[config.mk]
export PLATFORM = ihp-sg13g2
export DESIGN_NAME = lsu_stage_flat
export DESIGN_NICKNAME = d
export VERILOG_FILES = /design/src/rtl/lsu_stage_if.sv /design/src/rtl/lsu_stage.sv /design/src/flat_wrapper.sv
export SDC_FILE = /design/constraint.sdc
export NUM_CORES = 1
export LEC_CHECK = 0
export BUFFER_PORTS_ARGS = -buffer_cell sg13g2_buf_2
export CORE_ASPECT_RATIO = 0.75
export CORE_MARGIN = 25
export CORE_UTILIZATION = 60
export DETAILED_ROUTE_END_ITERATION = 10
export PLACE_DENSITY = 0.88
export SYNTH_ARGS = -nofsm -noshare
export SYNTH_HDL_FRONTEND = slang
export SYNTH_SLANG_ARGS = --single-unit
[constraint.sdc]
create_clock -name clk -period 9.13 [get_ports clk]
set_input_delay 1.826 -clock clk [delete_from_list [all_inputs] [get_ports clk]]
set_output_delay 1.826 -clock clk [all_outputs]
set_load 0.01 [all_outputs]
[src/rtl/lsu_stage_if.sv]
// Data-memory request/acknowledge bus between the load/store stage and memory.
interface lsu_stage_if;
  logic        req;
  logic        we;
  logic [31:0] addr;
  logic [3:0]  be;
  logic [31:0] wdata;
  logic        ack;
  logic [31:0] rdata;

  modport master (output req, output we, output addr, output be, output wdata,
                  input ack, input rdata);
  modport slave  (input req, input we, input addr, input be, input wdata,
                  output ack, output rdata);
endinterface

[src/rtl/lsu_stage.sv]
// Execute-to-writeback stage: forwards ALU results, runs one data-memory
// transaction per load/store with lane steering, extension and a bus timeout.
module lsu_stage #(
  parameter int unsigned TIMEOUT_CYCLES = 255
) (
  input  logic         clk,
  input  logic         rst,
  input  logic         ex_valid,
  output logic         ex_ready,
  input  logic         ex_is_load,
  input  logic         ex_is_store,
  input  logic [2:0]   ex_funct3,
  input  logic [31:0]  ex_addr,
  input  logic [31:0]  ex_wdata,
  input  logic [4:0]   ex_rd,
  lsu_stage_if.master  dmem,
  output logic         wb_valid,
  output logic [4:0]   wb_rd,
  output logic [31:0]  wb_data,
  output logic         exc_valid,
  output logic [31:0]  exc_addr
);

  localparam logic [0:0] IDLE = 1'b0;
  localparam logic [0:0] BUSY = 1'b1;

  logic [0:0]  state_r;
  logic [31:0] addr_r;
  logic [2:0]  funct3_r;
  logic [4:0]  rd_r;
  logic [31:0] tmo_cnt_r;
  logic        is_mem_s;
  logic        illegal_s;
  logic        misaligned_s;
  logic        tmo_hit_s;

  function automatic logic [3:0] lane_be(input logic [1:0] sz, input logic [1:0] a);
    logic [3:0] be;
    case (sz)
      2'b00:   be = 4'b0001 << a;
      2'b01:   be = a[1] ? 4'b1100 : 4'b0011;
      2'b10:   be = 4'b1111;
      default: be = 4'b0000;
    endcase
    return be;
  endfunction

  function automatic logic [31:0] lane_wdata(input logic [1:0] sz, input logic [31:0] d);
    logic [31:0] w;
    case (sz)
      2'b00:   w = {4{d[7:0]}};
      2'b01:   w = {2{d[15:0]}};
      default: w = d;
    endcase
    return w;
  endfunction

  // Byte/halfword results come from the addressed lane, then get extended.
  function automatic logic [31:0] load_extract(input logic [2:0] f3, input logic [1:0] a,
                                               input logic [31:0] rdata);
    logic [31:0] s;
    logic [31:0] r;
    s = rdata >> {a, 3'b000};
    case (f3)
      3'b000:  r = {{24{s[7]}}, s[7:0]};
      3'b001:  r = {{16{s[15]}}, s[15:0]};
      3'b100:  r = {24'h000000, s[7:0]};
      3'b101:  r = {16'h0000, s[15:0]};
      default: r = s;
    endcase
    return r;
  endfunction

  assign ex_ready  = (state_r == IDLE) && !rst;
  assign tmo_hit_s = (TIMEOUT_CYCLES != 32'd0) && ((tmo_cnt_r + 32'd1) == TIMEOUT_CYCLES);

  // Decode the incoming op into legality and alignment faults.
  always_comb begin
    is_mem_s     = ex_is_load || ex_is_store;
    illegal_s    = 1'b0;
    misaligned_s = 1'b0;
    if (ex_is_load && ex_is_store) begin
      illegal_s = 1'b1;
    end else if (ex_is_load) begin
      case (ex_funct3)
        3'b011, 3'b110, 3'b111: illegal_s = 1'b1;
        default:                illegal_s = 1'b0;
      endcase
    end else if (ex_is_store) begin
      case (ex_funct3)
        3'b000, 3'b001, 3'b010: illegal_s = 1'b0;
        default:                illegal_s = 1'b1;
      endcase
    end else begin
      illegal_s = 1'b0;
    end
    case (ex_funct3[1:0])
      2'b01:   misaligned_s = is_mem_s && ex_addr[0];
      2'b10:   misaligned_s = is_mem_s && (ex_addr[1:0] != 2'b00);
      default: misaligned_s = 1'b0;
    endcase
  end

  // Stage FSM, memory request and writeback/exception pulse registers.
  always_ff @(posedge clk or posedge rst) begin
    if (rst) begin
      state_r    <= IDLE;
      addr_r     <= 32'd0;
      funct3_r   <= 3'd0;
      rd_r       <= 5'd0;
      tmo_cnt_r  <= 32'd0;
      dmem.req   <= 1'b0;
      dmem.we    <= 1'b0;
      dmem.addr  <= 32'd0;
      dmem.be    <= 4'd0;
      dmem.wdata <= 32'd0;
      wb_valid   <= 1'b0;
      wb_rd      <= 5'd0;
      wb_data    <= 32'd0;
      exc_valid  <= 1'b0;
      exc_addr   <= 32'd0;
    end else begin
      wb_valid  <= 1'b0;
      exc_valid <= 1'b0;
      case (state_r)
        IDLE: begin
          if (ex_valid) begin
            if (!is_mem_s) begin
              wb_valid <= 1'b1;
              wb_data  <= ex_addr;
              wb_rd    <= ex_rd;
            end else if (illegal_s || misaligned_s) begin
              exc_valid <= 1'b1;
              exc_addr  <= ex_addr;
            end else begin
              state_r    <= BUSY;
              addr_r     <= ex_addr;
              funct3_r   <= ex_funct3;
              rd_r       <= ex_rd;
              tmo_cnt_r  <= 32'd0;
              dmem.req   <= 1'b1;
              dmem.we    <= ex_is_store;
              dmem.addr  <= {ex_addr[31:2], 2'b00};
              dmem.be    <= lane_be(ex_funct3[1:0], ex_addr[1:0]);
              dmem.wdata <= ex_is_store ? lane_wdata(ex_funct3[1:0], ex_wdata) : 32'd0;
            end
          end
        end
        BUSY: begin
          // An ack on the timeout edge still completes normally.
          if (dmem.ack) begin
            state_r  <= IDLE;
            dmem.req <= 1'b0;
            if (!dmem.we) begin
              wb_valid <= 1'b1;
              wb_rd    <= rd_r;
              wb_data  <= load_extract(funct3_r, addr_r[1:0], dmem.rdata);
            end
          end else if (tmo_hit_s) begin
            state_r   <= IDLE;
            dmem.req  <= 1'b0;
            exc_valid <= 1'b1;
            exc_addr  <= addr_r;
          end else begin
            tmo_cnt_r <= tmo_cnt_r + 32'd1;
          end
        end
        default: begin
          state_r  <= IDLE;
          dmem.req <= 1'b0;
        end
      endcase
    end
  end

endmodule

[src/flat_wrapper.sv]
// flat-port wrapper written by rule: the top's interface ports become plain ports
module lsu_stage_flat 
#(
  parameter int unsigned TIMEOUT_CYCLES = 255
)
  (clk, rst, ex_valid, ex_ready, ex_is_load, ex_is_store, ex_funct3, ex_addr, ex_wdata, ex_rd, wb_valid, wb_rd, wb_data, exc_valid, exc_addr, dmem_req, dmem_we, dmem_addr, dmem_be, dmem_wdata, dmem_ack, dmem_rdata);
  lsu_stage_if dmem_i ();
  input  logic clk;
  input  logic rst;
  input  logic ex_valid;
  output logic ex_ready;
  input  logic ex_is_load;
  input  logic ex_is_store;
  input  logic [2:0] ex_funct3;
  input  logic [31:0] ex_addr;
  input  logic [31:0] ex_wdata;
  input  logic [4:0] ex_rd;
  output logic wb_valid;
  output logic [4:0] wb_rd;
  output logic [31:0] wb_data;
  output logic exc_valid;
  output logic [31:0] exc_addr;
  output wire logic [$bits(dmem_i.req)-1:0] dmem_req;
  output wire logic [$bits(dmem_i.we)-1:0] dmem_we;
  output wire logic [$bits(dmem_i.addr)-1:0] dmem_addr;
  output wire logic [$bits(dmem_i.be)-1:0] dmem_be;
  output wire logic [$bits(dmem_i.wdata)-1:0] dmem_wdata;
  input wire logic [$bits(dmem_i.ack)-1:0] dmem_ack;
  input wire logic [$bits(dmem_i.rdata)-1:0] dmem_rdata;
  assign dmem_req = dmem_i.req;
  assign dmem_we = dmem_i.we;
  assign dmem_addr = dmem_i.addr;
  assign dmem_be = dmem_i.be;
  assign dmem_wdata = dmem_i.wdata;
  assign dmem_i.ack = dmem_ack;
  assign dmem_i.rdata = dmem_rdata;
  lsu_stage #(.TIMEOUT_CYCLES(TIMEOUT_CYCLES)) u_core (.clk(clk), .rst(rst), .ex_valid(ex_valid), .ex_ready(ex_ready), .ex_is_load(ex_is_load), .ex_is_store(ex_is_store), .ex_funct3(ex_funct3), .ex_addr(ex_addr), .ex_wdata(ex_wdata), .ex_rd(ex_rd), .dmem(dmem_i), .wb_valid(wb_valid), .wb_rd(wb_rd), .wb_data(wb_data), .exc_valid(exc_valid), .exc_addr(exc_addr));
endmodule
==> flow_summary_export.csv, run 1 <==
group,metric,value,unit
setup_path,critPathMaxStageDelay,100,ps
floorplanning,core_area,29800,um2
global_route,first_global_vias,9812,
routing,ant_nets,0,
routing,drc,0,
job,maxCapViolCount,0,
timing,tightestPinTransition,703,ps
finish,final_cell_area,22100,um2
routing,dr.pass1.iters,5,
setup_path,crit_path_frequent_cell,"buf_2",
clock_tree,clock_sinks,182,
setup_path,cp-end-kind,"primary output",
floorplanning,ioPinCount,252,
routing,dr.first_iter.drc_count,906,
yosys,synth_flop_cell,"dfrbpq_1",
setup_path,critPathArrivalTime,2040,ps
clock_tree,cts_setup_buffers,0,
yosys,synth_cell_types,33,
routing,vias_per_cell,6.80,
setup_path,cp_slowest_cell,"buf_2",
setup_path,cp-start-kind,"primary input",
routing,wl_per_cell,32.7,um
routing,metal2Wirelength,24.4,mm
floorplanning,row_count,39,
timing,hold_violations,0,
floorplanning,initial_core_util,0.621,
yosys,yosysMostFrequentCell,"dfrbpq_1",
routing,route.metal4.wl,2.64,mm
floorplanning,taps,0,
yosys,seq_area_frac_synth,0.482,
yosys,yosysTopAreaCellShare,0.482,
clock_tree,cts_resized,0,
finish,nFillCells,1233,
timing,tns,0,ps
routing,via_count,10100,
floorplanning,die_x,253,um
finish,layout-drive-gt1-share,0.202,
run_status,status,"finished with violations",
timing,min_period_over_period,0.423,
yosys,synth-xor-area-share,0.00157,
pwr,p_int,2.04,mW
setup_path,crit_required,7300,ps
hold_path,hold_class,"reg -> reg",
global_route,antenna_found_initial,0,
clock_tree,holdBufCountCts,0,
pwr,power_frac_seq,0.525,
finish,nets,1589,
timing,slew_violations,0,
timing,finalSetupViolCount,0,
global_route,grt_usage,0.120,
yosys,synth_area_leaders,"dfrbpq_1, mux2_1, o21ai_1",
yosys,syn_area,18500,um2
pwr,peakVddDrop,3.51,mV
timing,rsz0062_at_grt,"false",
yosys,synth-simple-area-share,0.214,
run_status,violations,"fanout limit",
yosys,synth.mux.area_fraction,0.0737,
setup_path,path_cells,"buf_2 > nor2_1 > buf_2",
setup_path,crit_fanout,2,
clock_tree,numCtsBuffers,49,
yosys,synth_common_cells,"dfrbpq_1, o21ai_1, buf_1",
yosys,synth_compound_area_frac,0.136,
placement,port_buffers,249,
finish,antenna_cells,0,
placement,dp_cells,1428,
yosys,ys_ff_latch,182,
yosys,synth_largest_area_cell,"dfrbpq_1",
clock_tree,cts_tree,"done",
timing,hold_ws,292,ps
pwr,p_per_area,120,nW/um2
finish,fin_util,0.742,
yosys,syn_avg_cell_area,15.6,um2
timing,fmax,259,MHz
clock_tree,cts-htree-levels,5,
clock_tree,clkTransAtPathRegs,30,ps
timing,fin_crit,3860,ps
pwr,comb_power_share,0.180,
setup_path,critPathKind,"in -> out",
clock_tree,ctsLongestPathBuffers,3,
timing,drv_fanout,1,
yosys,ys_warn_count,1,
placement,gp_congestion,0.606,
pwr,switching_power,0.612,mW
pwr,swShare,0.231,
yosys,netlist_instances,1187,
floorplanning,die_height,202,um
clock_tree,insertion_delay,370,ps
placement,placedInstanceArea,20500,um2
finish,area.growth.synth_to_final,19.4,%
timing,maxSlewHeadroom,0.720,
routing,metal3RoutedLength,21.6,mm
global_route,grt_first_pass_wirelength,72.3,mm
pwr,power.leakage,656,nW
pwr,power_frac_clock,0.295,
yosys,synth_comb_area_leader,"simple AND/OR/NAND/NOR gates",
global_route,gr-total-overflow,0,
finish,stdcell_count,1487,
clock_tree,clock_tree.root_cell,"buf_8",
timing,fin_skew,8.58,ps
routing,drt_wl_total,48.6,mm
placement,dp_hpwl,37.6,mm
global_route,grt_max_degree,17,
floorplanning,die_area,51100,um2
==> layer usage <==
layer	part of all wire	global-route usage	vias up
Metal1	-	-	4823
Metal2	0.50	0.297	4818
Metal3	0.44	0.192	462
Metal4	0.054	0.00208	9
Metal5	0.0015	0	-
==> per-stage QoR <==
step	total power [mW]	setup WS, ps
floorplan	1.64	4010
global placement	1.84	5140
detailed placement	1.86	5050
CTS	2.64	5270
global route	2.73	5110
finish	2.65	5270
==> final timing paths <==
kind / slack [ps] / from / depth (start not counted) / to
max in group asynchronous: 6130 / rst / 7 / u_core.addr_r[3]
min in group asynchronous: 1990 / rst / 3 / u_core.dmem.wdata[23]
min reg2reg: 290 / u_core.dmem.wdata[3] / 2 / u_core.dmem.wdata[3]
max reg2reg: 6120 / u_core.tmo_cnt_r[9] / 7 / u_core.tmo_cnt_r[0]
min: 290 / u_core.dmem.wdata[3] / 2 / u_core.dmem.wdata[3]
max: 5270 / rst / 3 / ex_ready
==> cell type report <==
class                   instances  area, um2  area share
clock inverters                10       54.4     0.00246
inverters                      83        452      0.0205
flip-flops and latches        182       8920       0.404
clock buffers                  49       1500      0.0681
multi-input cells             770       7860       0.356
repair buffers                391       3290       0.149
tie cells                       2       14.5    0.000657
==> cell families (layout without fill, tap and decap cells) <==
logic type	count (synthesis)	count (layout)
and+or+nand+nor	440	440
other	1	2
DFF	182	182
buffers and inverters	234	533
AOI/OAI and AO/OA	254	254
muxes	74	74
xor gates and xnor gates	2	2
==> sequential cells by signal, summed over array words and instances, names as in the netlist <==
| name | flops |
|---|---|
| u_core.exc_addr | 32 |
| u_core.wb_data | 32 |
| u_core.wb_valid | 1 |
| u_core.dmem.req | 1 |
| u_core.state_r | 1 |
| u_core.dmem.wdata | 32 |
| u_core.tmo_cnt_r | 32 |
| u_core.dmem.addr | 1 |
| u_core.funct3_r | 3 |
| u_core.rd_r | 5 |
| u_core.dmem.we | 1 |
| u_core.wb_rd | 5 |
| u_core.exc_valid | 1 |
| u_core.addr_r | 31 |
| u_core.dmem.be | 4 |
==> power by group through the flow <==
stage	Sequential (mW)	Clock [mW]	Combinational, mW
finish	1.39	0.783	0.477
global route	1.40	0.812	0.516
CTS	1.39	0.780	0.474
detailed placement	1.39	0	0.468
global placement	1.39	0	0.451
floorplan	1.40	0	0.243
==> worst max-delay path: cells and delay by family <==
| family | cells | cell delay, ps |
|---|---|---|
| simple gates | 1 | 50 |
| buf+inv | 2 | 160 |
==> layout by cell type (no fill, tap or decap) <==
| cell type | count |
|---|---|
| a21o_1 | 3 |
| a21oi_1 | 79 |
| a221oi_1 | 32 |
| a22oi_1 | 12 |
| and2_1 | 14 |
| and3_1 | 8 |
| and4_1 | 4 |
| buf_1 | 142 |
| buf_16 | 16 |
| buf_2 | 249 |
| buf_8 | 33 |
| dfrbpq_1 | 182 |
| inv_1 | 93 |
| mux2_1 | 73 |
| mux4_1 | 1 |
| nand2_1 | 81 |
| nand2b_1 | 7 |
| nand3_1 | 104 |
| nand3b_1 | 11 |
| nand4_1 | 16 |
| nor2_1 | 93 |
| nor2b_1 | 21 |
| nor3_1 | 18 |
| nor3_2 | 1 |
| nor4_1 | 41 |
| nor4_2 | 2 |
| o21ai_1 | 128 |
| or2_1 | 5 |
| or3_1 | 12 |
| or4_1 | 2 |
| tielo | 2 |
| xnor2_1 | 1 |
| xor2_1 | 1 |
Power figures use the tool's default switching activity.
==> run 2, diff against run 1 <==
Settings changed: ABC_AREA set to 1, CORE_UTILIZATION 60 to 49, PLACE_DENSITY 0.88 to 0.78.
Clock period 9.13 ns to 3.25 ns, I/O delays scaled along.
==> flow_summary_export.csv, run 2 <==
group,metric,value,unit
hold_path,hold_class,"reg -> reg",
timing,layout_setup_ws,226,ps
setup_path,critPathArrivalTime,3270,ps
pwr,power.leakage,951,nW
global_route,grt_max_degree,17,
timing,maxSlewHeadroom,0.868,
setup_path,crit_fanout,8,
timing,min_period_over_period,0.930,
yosys,synth_cell_types,27,
clock_tree,insertion_delay,380,ps
finish,layout-drive-gt1-share,0.215,
timing,hold_violations,0,
global_route,grt_usage,0.0985,
floorplanning,ioPinCount,252,
placement,dp_cells,1441,
pwr,p_int,5.63,mW
floorplanning,core_area,34300,um2
pwr,total_power,7.27,mW
clock_tree,holdBufCountCts,0,
yosys,synth_area_leaders,"dfrbpq_1, o21ai_1, nand2_1",
floorplanning,die_area,56600,um2
routing,drc,0,
timing,slew_violations,0,
clock_tree,cts_tree,"done",
placement,dp_slack,86.0,ps
timing,fmax,331,MHz
finish,final_cell_area,21100,um2
setup_path,crit_required,3490,ps
finish,fin_util,0.617,
routing,dr.pass1.iters,4,
clock_tree,numCtsBuffers,49,
finish,final_common_cell,"buf_2",
clock_tree,clock_sinks,182,
job,maxCapViolCount,0,
placement,gp_congestion,0.590,
run_status,status,"finished with violations",
placement,dp_hpwl,35.3,mm
setup_path,cp-end-kind,"flop",
finish,antenna_cells,0,
floorplanning,taps,0,
timing,tightestPinTransition,330,ps
setup_path,critPathKind,"reg -> reg",
routing,dr.first_iter.drc_count,573,
timing,fin_crit,3020,ps
timing,tns,0,ps
floorplanning,row_count,42,
placement,port_buffers,249,
yosys,netlist_instances,1163,
routing,drt_wl_total,43.5,mm
routing,wl_per_cell,28.9,um
floorplanning,die_x,267,um
pwr,swShare,0.225,
clock_tree,clkTransAtPathRegs,30,ps
yosys,ys_warn_count,1,
finish,nets,1609,
global_route,gr-total-overflow,0,
setup_path,cp_slowest_cell,"nand4_1",
floorplanning,die_height,212,um
setup_path,path_buf_inv,4,
routing,vias_per_cell,6.08,
pwr,peakVddDrop,6.99,mV
placement,placedInstanceArea,19500,um2
pwr,p_per_area,344,nW/um2
routing,ant_nets,0,
pwr,power_frac_clock,0.301,
global_route,first_global_vias,9062,
timing,fin_skew,17.7,ps
setup_path,cp-start-kind,"flop",
finish,area.growth.synth_to_final,22.7,%
clock_tree,cts-htree-levels,5,
yosys,syn_avg_cell_area,14.8,um2
finish,mostFrequentLayoutCells,"buf_2, nand2_1, o21ai_1, dfrbpq_1, buf_1",
clock_tree,clock_tree.root_cell,"buf_8",
floorplanning,initial_core_util,0.503,
global_route,grt_first_pass_wirelength,65.2,mm
setup_path,path_delay_family,"simple AND/OR/NAND/NOR gates",
timing,hold_ws,288,ps
timing,finalSetupViolCount,0,
yosys,synth_largest_area_cell,"dfrbpq_1",
pwr,comb_power_share,0.169,
finish,stdcell_count,1507,
yosys,ys_ff_latch,182,
global_route,antenna_found_initial,0,
timing,drv_fanout,1,
yosys,yosysMostFrequentCell,"nand2_1",
clock_tree,ctsLongestPathBuffers,3,
yosys,syn_area,17200,um2
yosys,synth_common_cells,"nand2_1, o21ai_1, dfrbpq_1",
setup_path,crit_path_frequent_cell,"nor3_2",
yosys,synth_flop_cell,"dfrbpq_1",
routing,via_count,9169,
setup_path,critPathMaxStageDelay,230,ps
run_status,violations,"fanout limit",
pwr,switching_power,1.64,mW
setup_path,path_cells,"nand2_2 > nor3_2 > nand4_1 > buf_2 > nor3_2 > nand4_1 > nor3_2 > nand4_1 > buf_4 > nor3_2 > nand4_1 > nor3_1 > nor2_1 > nor2b_2 > nor3_2 > nand2_2 > nand2_1 > nand2_2 > buf_1 > buf_1 > nand2_1 > o21ai_1",
yosys,seq_area_frac_synth,0.517,
pwr,power_frac_seq,0.530,
yosys,yosysTopAreaCellShare,0.517,
run 2: cells by family after synthesis:
logic type | Yosys count | share of synthesized area
and+or+nand+nor | 441 | 0.205
other | 1 | 0.000421
DFF | 182 | 0.517
muxes | 12 | 0.0126
buffers and inverters | 215 | 0.0908
AOI/OAI and AO/OA | 298 | 0.162
xor gates and xnor gates | 14 | 0.0118
run 2: worst paths after layout:
kind	depth (start not counted)	end	slack (ps)	from
worst max-delay path	22	u_core.exc_addr[18]	230	u_core.tmo_cnt_r[1]
worst min-delay path	2	u_core.dmem.wdata[2]	290	u_core.dmem.wdata[2]
worst max register to register	22	u_core.exc_addr[18]	230	u_core.tmo_cnt_r[1]
worst min register to register	2	u_core.dmem.wdata[2]	290	u_core.dmem.wdata[2]
max in group asynchronous	6	u_core.exc_addr[20]	1830	rst
min in group asynchronous	2	u_core.dmem.wdata[0]	550	rst
run 2: tightest hold or removal path, cell delays in order, from the launching register on:
cell and delay [ps]:
dfrbpq_1 180, nand2_1 40, o21ai_1 40
run 2: power groups by stage:
stage               Combinational [mW]  Sequential (mW)  Clock, mW
global route                      1.36             3.90       2.30
global placement                  1.21             3.86          0
finish                            1.23             3.85       2.19
floorplan                        0.593             3.90          0
CTS                               1.24             3.86       2.20
detailed placement                1.23             3.88          0
run 2: repair_timing:
item                       4_1_cts  5_1_grt
resized for setup                0        4
hold endpoints to repair         0        0
setup endpoints to repair        0       64
setup buffers                    0        7
run 2: final cells by class:
| class | instances | area, um2 |
|---|---|---|
| Clock buffer | 49 | 1500 |
| Clock inverter | 10 | 54.4 |
| Fill cell | 1827 | 13100 |
| Inverter | 113 | 630 |
| Multi-Input combinational cell | 765 | 6760 |
| Sequential cell | 182 | 8920 |
| Tie cell | 2 | 14.5 |
| Timing Repair Buffer | 386 | 3270 |
run 2: metal layers:
metal   GRT usage  vias up  routed length [um]
Metal5          0        -                  42
Metal1          -     4607                   -
Metal4    0.00153        6                1900
Metal3      0.159      323               19500
Metal2      0.243     4233               22100
